==> src/rtl/floo_axis_vc_pkg.sv <==
// Shared types for the credit-based VC NoC-to-AXIS bridge (tx and rx halves).
package floo_axis_vc_pkg;

    typedef enum logic {
        CH_RSP = 1'b0,
        CH_REQ = 1'b1
    } channel_hdr_e;

    function automatic int unsigned credit_width(input int unsigned n);
        return $clog2(n + 1);
    endfunction

    localparam int unsigned DefaultNumCredits = 8;
    localparam int unsigned DefaultCreditWidth = credit_width(DefaultNumCredits);

    typedef struct packed {
        logic                          data_validity;
        channel_hdr_e                  credits_hdr;
        logic [DefaultCreditWidth-1:0] credits;
    } user_bits_t;

endpackage

==> src/rtl/floo_vc_credit_counter.sv <==
// Saturating per-channel credit counter with overflow check.
module floo_vc_credit_counter #(
    parameter int unsigned NumCredits = 8,
    parameter int unsigned CreditWidth = 4,
    parameter logic [CreditWidth-1:0] ResetVal = '0
) (
    input  logic                   clk_i,
    input  logic                   rst_i,
    input  logic [CreditWidth-1:0] inc_i,
    input  logic [CreditWidth-1:0] dec_i,
    output logic [CreditWidth-1:0] cnt_o
);

    localparam logic [CreditWidth:0] MaxCnt = (CreditWidth+1)'(NumCredits);

    logic [CreditWidth:0]   sum;
    logic [CreditWidth:0]   diff;
    logic [CreditWidth-1:0] cnt_d;
    logic                   overflow;

    always_comb begin
        sum = {1'b0, cnt_o} + {1'b0, inc_i};
        diff = (sum > {1'b0, dec_i}) ? sum - {1'b0, dec_i} : '0;
        overflow = diff > MaxCnt;
        cnt_d = overflow ? MaxCnt[CreditWidth-1:0] : diff[CreditWidth-1:0];
    end

    always_ff @(posedge clk_i) begin
        if (rst_i) begin
            cnt_o <= ResetVal;
        end else begin
            cnt_o <= cnt_d;
        end
    end

    // A remote returning more than it was given is a protocol bug; clamp and flag it.
    always_ff @(posedge clk_i) begin
        if (!rst_i) begin
            assert (!overflow)
            else $warning("credit counter overflow, value clamped");
        end
    end

endmodule

==> src/rtl/floo_axis_vc_credit_tx.sv <==
// Transmit half of the credit-based VC bridge: arbitrates req/rsp flits onto
// AXIS and piggybacks locally freed credits in tuser.
module floo_axis_vc_credit_tx
    import floo_axis_vc_pkg::*;
#(
    parameter int unsigned FlitDataSize = 64,
    parameter int unsigned NumCredits = 8,
    parameter int unsigned CreditWidth = credit_width(NumCredits)
) (
    input  logic                    clk_i,
    input  logic                    rst_i,
    input  logic [FlitDataSize-1:0] req_data_i,
    input  logic                    req_valid_i,
    output logic                    req_ready_o,
    input  logic [FlitDataSize-1:0] rsp_data_i,
    input  logic                    rsp_valid_i,
    output logic                    rsp_ready_o,
    input  logic                    credit_ret_valid_i,
    input  logic                    credit_ret_hdr_i,
    input  logic [CreditWidth-1:0]  credit_ret_cnt_i,
    input  logic                    local_free_req_i,
    input  logic                    local_free_rsp_i,
    output logic [FlitDataSize:0]   axis_tdata_o,
    output logic [CreditWidth+1:0]  axis_tuser_o,
    output logic                    axis_tvalid_o,
    input  logic                    axis_tready_i
);

    // Index 1 is the request channel, index 0 the response channel.
    logic [1:0][CreditWidth-1:0] tx_credit;
    logic [1:0][CreditWidth-1:0] ret_pend;
    logic [1:0]                  valid;
    logic [1:0]                  free;
    logic [1:0]                  elig;
    logic [1:0]                  pend;
    logic [1:0]                  grant;
    logic [1:0]                  sent;
    logic                        load;
    logic                        data_ptr;
    logic                        credit_ptr;
    logic [CreditWidth-1:0]      credits;
    logic [FlitDataSize-1:0]     payload;
    channel_hdr_e                data_hdr;
    channel_hdr_e                credit_hdr;

    assign valid = {req_valid_i, rsp_valid_i};
    assign free = {local_free_req_i, local_free_rsp_i};
    assign load = !axis_tvalid_o || axis_tready_i;

    always_comb begin
        for (int c = 0; c < 2; c++) begin
            elig[c] = valid[c] && (tx_credit[c] != '0);
            pend[c] = ret_pend[c] != '0;
        end
    end

    always_comb begin
        grant = '0;
        if (load && !rst_i) begin
            unique case (elig)
                2'b01:   grant = 2'b01;
                2'b10:   grant = 2'b10;
                2'b11:   grant = data_ptr ? 2'b10 : 2'b01;
                default: grant = '0;
            endcase
        end
    end

    always_comb begin
        sent = '0;
        if (load && !rst_i) begin
            unique case (pend)
                2'b01:   sent = 2'b01;
                2'b10:   sent = 2'b10;
                2'b11:   sent = credit_ptr ? 2'b10 : 2'b01;
                default: sent = '0;
            endcase
        end
    end

    assign req_ready_o = grant[1];
    assign rsp_ready_o = grant[0];

    assign data_hdr = grant[1] ? CH_REQ : CH_RSP;
    assign credit_hdr = sent[1] ? CH_REQ : CH_RSP;
    assign payload = grant[1] ? req_data_i : rsp_data_i;

    always_comb begin
        credits = '0;
        if (sent[1]) begin
            credits = ret_pend[1];
        end else if (sent[0]) begin
            credits = ret_pend[0];
        end
    end

    for (genvar c = 0; c < 2; c++) begin : g_ch
        logic [CreditWidth-1:0] ret_inc;
        logic [CreditWidth-1:0] pend_dec;

        assign ret_inc = (credit_ret_valid_i && (credit_ret_hdr_i == 1'(c)))
                       ? credit_ret_cnt_i : '0;
        assign pend_dec = sent[c] ? ret_pend[c] : '0;

        floo_vc_credit_counter #(
            .NumCredits  (NumCredits),
            .CreditWidth (CreditWidth),
            .ResetVal    (CreditWidth'(NumCredits))
        ) i_tx_credit (
            .clk_i (clk_i),
            .rst_i (rst_i),
            .inc_i (ret_inc),
            .dec_i (CreditWidth'(grant[c])),
            .cnt_o (tx_credit[c])
        );

        floo_vc_credit_counter #(
            .NumCredits  (NumCredits),
            .CreditWidth (CreditWidth),
            .ResetVal    ('0)
        ) i_ret_pend (
            .clk_i (clk_i),
            .rst_i (rst_i),
            .inc_i (CreditWidth'(free[c])),
            .dec_i (pend_dec),
            .cnt_o (ret_pend[c])
        );
    end

    always_ff @(posedge clk_i) begin
        if (rst_i) begin
            axis_tvalid_o <= 1'b0;
            axis_tdata_o <= '0;
            axis_tuser_o <= '0;
            data_ptr <= 1'b1;
            credit_ptr <= 1'b1;
        end else if (load) begin
            // Pointers only move when both channels compete.
            if (elig == 2'b11) begin
                data_ptr <= ~data_ptr;
            end
            if (pend == 2'b11) begin
                credit_ptr <= ~credit_ptr;
            end
            axis_tvalid_o <= (|grant) || (|sent);
            axis_tdata_o <= (|grant) ? {data_hdr, payload} : '0;
            axis_tuser_o <= {(|grant), credit_hdr, credits};
        end
    end

endmodule

==> config.mk <==
export PLATFORM = asap7
export DESIGN_NAME = floo_axis_vc_credit_tx
export DESIGN_NICKNAME = d
export VERILOG_FILES = /design/src/rtl/floo_axis_vc_pkg.sv /design/src/rtl/floo_vc_credit_counter.sv /design/src/rtl/floo_axis_vc_credit_tx.sv
export SDC_FILE = /design/constraint.sdc
export NUM_CORES = 1
export LEC_CHECK = 0
export BUFFER_PORTS_ARGS = -buffer_cell BUFx4_ASAP7_75t_R
export CAP_MARGIN = 20
export CORE_ASPECT_RATIO = 0.7
export CORE_UTILIZATION = 50
export CORNER = TC
export DETAILED_ROUTE_END_ITERATION = 8
export GPL_TIMING_DRIVEN = 1
export PLACE_DENSITY = 0.9
export SYNTH_ARGS = -nofsm -noshare
export SYNTH_HDL_FRONTEND = slang
export SYNTH_SLANG_ARGS = --single-unit
==> constraint.sdc <==
# times in ps, capacitances in fF
create_clock -name clk_i -period 420 [get_ports clk_i]
set_clock_uncertainty 15 [all_clocks]
set_input_delay 42 -clock clk_i [delete_from_list [all_inputs] [get_ports clk_i]]
set_output_delay 42 -clock clk_i [all_outputs]
set_load 0.5 [all_outputs]
---- Word level (Yosys, flattened, before mapping) ----
Index checks and enable logic that the tools add are counted.
cells by class
  $lt $le $gt $ge ......................... 8
  add/sub/neg operators ................... 8
  mux-type cells .......................... 21
  equal/unequal tests ..................... 6
  reductions and logical operators ........ 21
  bitwise logic cells ..................... 3
operator list
  kind                                                                  number
  65-bit two-way mux                                                    1
  64-bit two-way mux                                                    1
  4-bit two-way mux                                                     7
  5-bit by 4-bit > comparator with 1-bit output, second input constant  4
  5-bit two-way mux                                                     4
  4-bit nonzero test                                                    4
  2-bit one-hot mux with 3 select lines                                 2
  2-bit OR reduction                                                    6
  4-bit by 1-bit adder with 5-bit output                                2
  4-bit by 4-bit adder with 5-bit output                                2
  5-bit by 1-bit > comparator with 1-bit output                         2
  5-bit by 4-bit > comparator with 1-bit output                         2
  5-bit by 1-bit subtractor with 5-bit output                           2
  5-bit by 4-bit subtractor with 5-bit output                           2
  2-bit == test, second input constant                                  4
  2-bit two-way mux                                                     4
  1-bit logical AND                                                     5
  2-bit by 1-bit == test with 1-bit output, second input constant       2
  2-bit AND reduction                                                   2
  1-bit NOT                                                             3
  1-bit logical NOT                                                     2
  1-bit logical OR                                                      2
  1-bit two-way mux                                                     2
word-level totals
  output and inout bits ................... 74
  flip-flop bits (word level) ............. 90
  logic and storage cells ................. 78

---- Longest topological paths before layout ----
Gate-level depths: netlist (run 1).
  depth after elaboration ................. 9
  gate-level depth with buffers ........... 11
  mapped depth without buffers ............ 11

---- Hierarchy ----
A second synthesis (run 1) with hierarchy kept.
unflattened totals
  cells, all modules ...................... 603
  area total of the unflattened synthesis .. 84.025 sq um
by module, submodules not included
  module                                            instances  area each (sq um)  seq. area each (sq um)  cells an instance
  floo_axis_vc_credit_tx                            1          54.398             21.578                  364
  floo_vc_credit_counter (g_ch[0].i_tx_credit ...)  2          8.733              1.166                   66
  floo_vc_credit_counter (g_ch[0].i_ret_pend)       1          6.080              1.166                   53
  floo_vc_credit_counter (g_ch[1].i_ret_pend)       1          6.080              1.166                   54

---- Least setup slack after synthesis (run 1) ----
OpenSTA, ideal clock, no wires.
  path type ............................... input-to-reg
  from .................................... input port credit_ret_hdr_i
  to ...................................... register g_ch[0].i_tx_credit.cnt_o[0]
  buffers on the path ..................... 0
  slack ................................... 30.7 ps
  stages on the path ...................... 11
  data required time ...................... 387.5 ps
  data arrival time ....................... 356.8 ps
  library setup time ...................... 17.5 ps
  cell sequence ........................... INVx1 AND3x1 NAND2x1 FAx1 INVx1 FAx1 FAx1 INVx1 XNOR2x2 AND3x1 OA21x2
between the ends
  cells in the longest elaborated chain, start to end .. 8
  elaborated cells between the ends (all ways) .. 9
  those cells by class .................... 2 x add/sub; 2 x order compare; 2 x mux; 1 x bitwise; 2 x reduce/logical
ends and longest elaborated chain
  what                                                                                                          line                           RTL
  start: declaration                                                                                            floo_axis_vc_credit_tx.sv:19   input logic credit_ret_hdr_i,
  1-bit NOT *                                                                                                   floo_axis_vc_credit_tx.sv:101  assign ret_inc = (credit_ret_valid_i && (credit_ret_hdr_i == 1'(c)))
  1-bit logical AND *                                                                                           floo_axis_vc_credit_tx.sv:101
  4-bit two-way mux *                                                                                           floo_axis_vc_credit_tx.sv:102  ? credit_ret_cnt_i : '0;
  4-bit by 4-bit adder with 5-bit output *                                                                      floo_vc_credit_counter.sv:22   sum = {1'b0, cnt_o} + {1'b0, inc_i};
  5-bit by 1-bit subtractor with 5-bit output or 5-bit by 1-bit > comparator with 1-bit output (tied branches)  floo_vc_credit_counter.sv:23   diff = (sum > {1'b0, dec_i}) ? sum - {1'b0, dec_i} : '0;
  5-bit two-way mux *                                                                                           floo_vc_credit_counter.sv:23
  5-bit by 4-bit > comparator with 1-bit output                                                                 floo_vc_credit_counter.sv:24   overflow = diff > MaxCnt;
  2-bit OR reduction (no line)                                                                                  -
  end signal: assignment                                                                                        floo_vc_credit_counter.sv:30   cnt_o <= ResetVal;
  end signal: assignment                                                                                        floo_vc_credit_counter.sv:32   cnt_o <= cnt_d;
  end: declaration                                                                                              floo_vc_credit_counter.sv:11   output logic [CreditWidth-1:0] cnt_o
Mark *: on every way between the ends. The rest lies on a longest branch, timed or not.
A chain may end at the register's enable or synchronous reset.

---- Worst setup path in the final report (run 1) ----
  from .................................... register g_ch[0].i_tx_credit.cnt_o[1]
  to ...................................... output port req_ready_o
between the ends
  cells in the longest elaborated chain, start to end .. 5
  elaborated cells between the ends (all ways) .. 7
  those cells by class .................... 3 x eq/ne; 2 x mux; 2 x reduce/logical
ends and longest elaborated chain
  what                                                                       line                          RTL
  4-bit nonzero test *                                                       floo_axis_vc_credit_tx.sv:52  elig[c] = valid[c] && (tx_credit[c] != '0);
  1-bit logical AND *                                                        floo_axis_vc_credit_tx.sv:52
  2-bit == test or 2-bit by 1-bit == test with 1-bit output (tied branches)  floo_axis_vc_credit_tx.sv:60  unique case (elig)
  2-bit one-hot mux with 3 select lines *                                    floo_axis_vc_credit_tx.sv:60
  2-bit two-way mux *                                                        floo_axis_vc_credit_tx.sv:59  if (load && !rst_i) begin
  end: declaration                                                           floo_axis_vc_credit_tx.sv:14  output logic req_ready_o,
Marked as above.

==> out/summary.txt, run 1 <==
First-pass DRT Iterations = 4
vias per std cell = 7.28
Fillers = 603
post-layout minimum cycle time = 389 ps
fin util = 68.9%
reg-to-reg setup timing slack = 45 ps
Top Family by Delay on Critical Path = simple AND/OR/NAND/NOR gates
status = finished clean
setup tns final = 0 ps
gr busiest metal = M2
RSZ-0062 raised after global routing = false
CTS buffer count = 9
ys flop type = DFFHQNx1
Mean Syn Cell Area = 0.144 µm²
WL M2 = 595 µm
Starting Density = 51.9%
most frequent cell after synthesis = INVx1
M2 Use GR = 23.5%
GR Util M4 = 4.76%
Synth cell types = 34
Buf/Inv on CP = 1
Post-DP HPWL = 1240 µm
die width = 16.0 µm
Reg-to-Reg Start = g_ch[0].i_tx_credit.cnt_o[0]
pre-CTS setup slack = 4.31 ps
Syn Nets = 622
depth of the most critical reg-to-reg path = 10
Clock Tree Buf Depth = 2
asr flop ratio synth = 0%
Max-Cap Viols = 0
Placeable Area = 132 µm²
Die Y = 11.8 µm
first-pass GRT wire length = 2540 µm
clock sink count = 90
DR WL M4 = 220 µm
Post-Syn Area = 68.4 µm²
Setup-failing EPs final = 0
post-CTS sizing = 0
largest net degree at the start of global routing = 75
Port Buf Inserts = 214
PnR worst setup slack = 30.6 ps
fin nets = 821
gpl congestion = 0.562
routed wl M3 = 687 µm
Worst Max-Slew Pin Slew = 230 ps
worst min path class = primary input to flop
Clk network pwr share = 23.1%
vias in the first global route = 5,244
Post-Layout Cell Count = 747
routed len/inst = 2.16 µm
crit-path max cell delay = 67 ps
n_diodes = 0
Worst Path Required = 363 ps
max frequency = 2.57 GHz
grt M3 use = 18.6%
CP Cell Sequence = AND4x1 > OA221x2 > AND2x4 > BUFx4
hold_ws = 5.94 ps
area grow syn2layout = 32.7%
post-synth top area share = 38.4%
final hold vios = 0
Max VDD drop = 2.37 mV
Worst EP arrival = 332 ps
Root Driver = BUFx4
Comb power frac = 32.1%
Clock Latency Late Sink = 64 ps
Yosys reg bits = 90
internal power = 481 µW
Slew headroom = 28.1%
post-synthesis cell count = 475
post-route ant nets = 0
Sw Share = 26.7%
HP Start = local_free_req_i
post-synthesis sequential area ratio = 38.4%
Power Density = 7240 nW/µm²
total die area = 188 µm²
vias after detailed routing = 5,438
final slew viol count = 0
final period utilization = 92.7%
Worst-path clk slew = 27 ps
GRT Util Overall = 10.3%
synth top area cells = DFFHQNx1, AO222x2, AND2x4, INVx1, AND2x2
Post-Route WL = 1610 µm
commonest cells in the netlist = INVx1, DFFHQNx1, AO222x2
Crit Path Class = flop to output pin
critical-path maximum fanout = 66
CP Launch Type = flop
sw power = 176 µW
H-tree depth = 3
reg2reg end = g_ch[0].i_tx_credit.cnt_o[2]
CP max-delay cell = DFFHQNx1
CTS tree = done
share of cells above drive strength 1 = 59.7%
io pins = 215
CP endpoint kind = output pin
hold-critical path endpoint = g_ch[1].i_ret_pend.cnt_o[0]
Placed Cells = 730
GR Overflow Total = 0
Initial DRC Count = 159
Warnings, synthesis = 1
Lkg Pwr = 94.1 nW
Reg power frac = 44.8%
cell taking the most area after synthesis = DFFHQNx1
site row count = 35
WHS Path Cells = 3
DRC Markers = 0
==> worst max path at each step <==
stage / start / end / slack [ps] / depth (start not counted)
5_1_grt: g_ch[0].i_tx_credit.cnt_o[1] / rsp_ready_o / 14 / 5
3_3_place_gp: credit_ret_hdr_i / g_ch[0].i_tx_credit.cnt_o[2] / 14 / 12
3_5_place_dp: credit_ret_hdr_i / g_ch[0].i_tx_credit.cnt_o[2] / 4 / 12
4_1_cts: g_ch[0].i_tx_credit.cnt_o[2] / rsp_ready_o / 20 / 5
6_report: g_ch[0].i_tx_credit.cnt_o[1] / req_ready_o / 31 / 4
2_1_floorplan: credit_ret_hdr_i / g_ch[0].i_tx_credit.cnt_o[0] / 31 / 11
==> placed cells by master (no fill, tap or decap), drive strengths merged, types with 2 or more instances in the layout <==
master / netlist / layout
OA21: 6 / 6
NOR3: 2 / 2
AO21: 6 / 6
AOI21: 2 / 2
XNOR2: 12 / 12
OA31: 2 / 2
OR4: 4 / 4
OR2: 4 / 4
NOR2: 13 / 13
AND3: 14 / 14
AND4: 14 / 14
OA211: 2 / 2
XOR2: 2 / 2
AND2: 70 / 70
FA: 6 / 6
OA221: 2 / 2
DFFHQN: 90 / 90
BUF: 33 / 234
OR3: 6 / 6
NAND2: 14 / 14
OAI21: 6 / 6
AO222: 63 / 63
OA222: 4 / 4
INV: 96 / 97
==> final cells by class <==
cell class / count / area [µm²] / area share [%]
Inverter: 96 / 4.26 / 4.69
Timing Repair Buffer: 221 / 22.5 / 24.8
Clock inverter: 1 / 0.0729 / 0.0803
Multi-Input combinational cell: 256 / 34.0 / 37.5
Tap cell: 70 / 2.04 / 2.25
Clock buffer: 13 / 1.60 / 1.77
Sequential cell: 90 / 26.2 / 28.9
==> power by group through the flow <==
stage	clock network [mW]	logic (mW)	registers, mW
2_1_floorplan	0	0.150	0.303
3_3_place_gp	0	0.206	0.305
5_1_grt	0.159	0.219	0.296
4_1_cts	0.153	0.210	0.295
6_report	0.152	0.211	0.294
3_5_place_dp	0	0.209	0.305
==> per-stage QoR <==
| stage | power [mW] | instance area (µm²) |
|---|---|---|
| after floorplan | 0.454 | 68.4 |
| after global placement | 0.511 | 88.8 |
| after detailed placement | 0.515 | 88.8 |
| after CTS | 0.658 | 90.7 |
| after global routing | 0.674 | 90.7 |
| final | 0.657 | 90.7 |
==> flip-flops by register name, indices dropped and copies added, names as in the netlist <==
register                count
credit_ptr                  1
g_ch.i_ret_pend.cnt_o       8
axis_tdata_o               65
axis_tuser_o                6
data_ptr                    1
axis_tvalid_o               1
g_ch.i_tx_credit.cnt_o      8
==> what timing repair did <==
| action | 4_1_cts | 5_1_grt |
|---|---|---|
| hold buffers | 3 | 0 |
| setup buffers | 0 | 0 |
| endpoints found under the hold margin | 9 | 0 |
==> layer usage <==
layer | part of all wire (%) | vias to the layer above
M1 | - | 2046
M6 | 0 | 0
M7 | 0 | -
M3 | 43 | 454
M2 | 37 | 2808
M5 | 6.7 | 0
M4 | 14 | 130
==> worst reg2reg max path: cells and delay by family (launching register included) <==
kind / cells / stage delay (ps)
DFF: 1 / 66
buffers and inverters: 3 / 74
adders and majority gates: 3 / 126
AOI/OAI and AO/OA: 2 / 57
and+or+nand+nor: 2 / 35
==> cells by family (layout without fill, tap and decap cells) <==
kind of cell	Yosys count	after routing	synth area share, %
flops	90	90	38.4
compound gates	94	94	22.0
buf+inv	129	331	11.8
simple gates	142	142	22.7
xor+xnor	14	14	3.30
fa+ha+maj	6	6	1.79
Note: power is estimated with default switching activity, not from simulation.
==> inputs of run 2 (changes only) <==
--- a/config.mk
+++ b/config.mk
@@ -8,11 +8,11 @@
 export BUFFER_PORTS_ARGS = -buffer_cell BUFx4_ASAP7_75t_R
 export CAP_MARGIN = 20
 export CORE_ASPECT_RATIO = 0.7
-export CORE_UTILIZATION = 50
+export CORE_UTILIZATION = 54
 export CORNER = TC
 export DETAILED_ROUTE_END_ITERATION = 8
 export GPL_TIMING_DRIVEN = 1
-export PLACE_DENSITY = 0.9
+export PLACE_DENSITY = 0.95
 export SYNTH_ARGS = -nofsm -noshare
 export SYNTH_HDL_FRONTEND = slang
 export SYNTH_SLANG_ARGS = --single-unit
==> constraint.sdc (replaced) <==
# times in ps, capacitances in fF
create_clock -name clk_i -period 500 [get_ports clk_i]
set_clock_uncertainty 15 [all_clocks]
set_input_delay 50 -clock clk_i [delete_from_list [all_inputs] [get_ports clk_i]]
set_output_delay 50 -clock clk_i [all_outputs]
set_load 0.5 [all_outputs]
==> run 2 against run 1 <==
Net effect: critical path depth increased by 6; sequential cell count unchanged; sequential power fell by 16%; clock-buffer cell count grew 1; die area fell by 6.3%.
==> out/summary.txt, run 2 (synthesized netlist as in run 1, its figures left out) <==
status = finished clean
gpl congestion = 0.587 (+4.5%)
die width = 15.4 µm (-3.3%)
RSZ-0062 raised after global routing = false
Max-Cap Viols = 0 (unchanged)
Comb power frac = 31.3% (-0.8 points)
Setup-failing EPs final = 0 (unchanged)
Clock Latency Late Sink = 64 ps (about the same)
fin nets = 820 (-0.12%)
clock sink count = 90 (unchanged)
Starting Density = 55.6% (+3.7 points)
Largest Register = axis_tdata_o
Worst EP arrival = 453 ps (+120 ps)
H-tree depth = 3 (unchanged)
Die Y = 11.4 µm (-3.1%)
post-layout minimum cycle time = 413 ps
Post-Layout Cell Count = 744 (-0.40%)
vias per std cell = 7.31 (+0.44%)
n_diodes = 0 (unchanged)
vias after detailed routing = 5,440 (+0.037%)
Reg power frac = 43.7% (-1.1 points)
site row count = 34 (-2.9%)
Slew headroom = 28.4% (+0.28 points)
CP Launch Type = flop
Largest regs = axis_tdata_o: 65 flops, g_ch.i_ret_pend.cnt_o: 8 flops, g_ch.i_tx_credit.cnt_o: 8 flops
Sw Share = 26.1% (-0.64 points)
number of flip-flops in the largest register = 65 (unchanged)
worst min path class = primary input to flop
Max VDD drop = 2.32 mV (-2.0%)
Power Density = 6210 nW/µm² (-14%)
most frequent cells in the layout = BUFx4, INVx1, DFFHQNx1
DRC Markers = 0 (unchanged)
Clock Tree Buf Depth = 2 (unchanged)
Post-Route WL = 1620 µm (+0.43%)
io pins = 215 (unchanged)
largest net degree at the start of global routing = 74 (-1.3%)
CP endpoint kind = flop
sw power = 148 µW (-16%)
Port Buf Inserts = 214 (unchanged)
final slew viol count = 0 (unchanged)
post-route ant nets = 0 (unchanged)
Placeable Area = 123 µm² (-6.6%)
Worst Path Required = 540 ps (+177 ps)
max frequency = 2.42 GHz
internal power = 418 µW (-13%)
Placed Cells = 726 (-0.55%)
final hold vios = 0 (unchanged)
Clk network pwr share = 25.0% (+1.9 points)
Lkg Pwr = 94.9 nW (+0.80%)
Crit Path Class = flop to flop
total die area = 176 µm² (-6.3%)
Worst-path clk slew = 25 ps (about the same)
setup tns final = 0 ps (unchanged)
setup bufs post-CTS = 0 (unchanged)
First-pass DRT Iterations = 4 (unchanged)
first-pass GRT wire length = 2580 µm (+1.8%)
Worst Max-Slew Pin Slew = 229 ps (-0.891 ps)
critical-path maximum fanout = 4 (-94%)
reg-to-reg setup timing slack = 87 ps (+42 ps)
area grow syn2layout = 33.3%
GRT Util Overall = 11.1% (+0.79 points)
Root Driver = BUFx4
CTS buffer count = 9 (unchanged)
vias in the first global route = 5,134 (-2.1%)
CTS tree = done
Initial DRC Count = 155 (-2.5%)
share of cells above drive strength 1 = 59.6% (about the same)
Post-DP HPWL = 1240 µm (-0.15%)
GR Overflow Total = 0 (unchanged)
routed len/inst = 2.18 µm (+0.84%)
final period utilization = 82.5%
most common cell after layout, fill and taps aside = BUFx4
==> run 2: per-layer routing <==
layer  GRT usage, %  wire length, µm
M2             26.6              615
M6                0                0
M7                0                0
M3             19.5              689
M5             4.11              100
M4             4.35              214
==> run 2: timing repair <==
action	in CTS	in global routing
hold buffers	2	1
endpoints found under the hold margin	2	1
resized for setup	0	0
==> run 2: layout make-up <==
| type | instances | area, µm² |
|---|---|---|
| Timing Repair Buffer | 220 | 22.7 |
| Clock buffer | 14 | 1.95 |
| Tap cell | 68 | 1.98 |
| Sequential cell | 90 | 26.2 |
| Fill cell | 540 | 31.8 |
| Inverter | 96 | 4.26 |
| Multi-Input combinational cell | 256 | 34.0 |
==> run 2: final timing paths <==
path / depth (start not counted) / end / from
worst max-delay path: 10 / g_ch[0].i_tx_credit.cnt_o[0] / g_ch[0].i_tx_credit.cnt_o[0]
worst min-delay path: 3 / g_ch[1].i_ret_pend.cnt_o[0] / local_free_req_i
worst max register to register: 10 / g_ch[0].i_tx_credit.cnt_o[0] / g_ch[0].i_tx_credit.cnt_o[0]
worst min register to register: 2 / axis_tuser_o[4] / axis_tuser_o[4]
==> run 2: critical path, stage by stage, from the launching register on <==
cell and delay [ps]:
DFFHQNx1 65, INVx1 23, NAND2x1 15, FAx1 23, INVx1 20, FAx1 37
FAx1 93, INVx1 37, XNOR2x2 29, AND3x1 24, OA21x2 22
==> run 2: metrics by stage <==
| stage | util (%) | instance area, µm² | setup slack [ps] | total power [mW] | hold slack [ps] |
|---|---|---|---|---|---|
| floorplan | - | 68.4 | 103 | 0.381 | 42.0 |
| global placement | 72.0 | 88.5 | 60.7 | 0.428 | 48.3 |
| detailed placement | 72.0 | 88.5 | 39.3 | 0.431 | 48.3 |
| CTS | 73.7 | 90.6 | 86.5 | 0.566 | 0.456 |
| global route | 74.1 | 91.2 | 68.7 | 0.581 | 12.4 |
| finish | 74.1 | 91.2 | 87.4 | 0.566 | 14.6 |
==> run 2: power groups by stage <==
| stage | logic, mW | clock network [mW] | registers [mW] |
|---|---|---|---|
| global placement | 0.172 | 0 | 0.256 |
| floorplan | 0.126 | 0 | 0.255 |
| global route | 0.184 | 0.149 | 0.248 |
| CTS | 0.176 | 0.143 | 0.247 |
| finish | 0.177 | 0.142 | 0.247 |
| detailed placement | 0.175 | 0 | 0.257 |
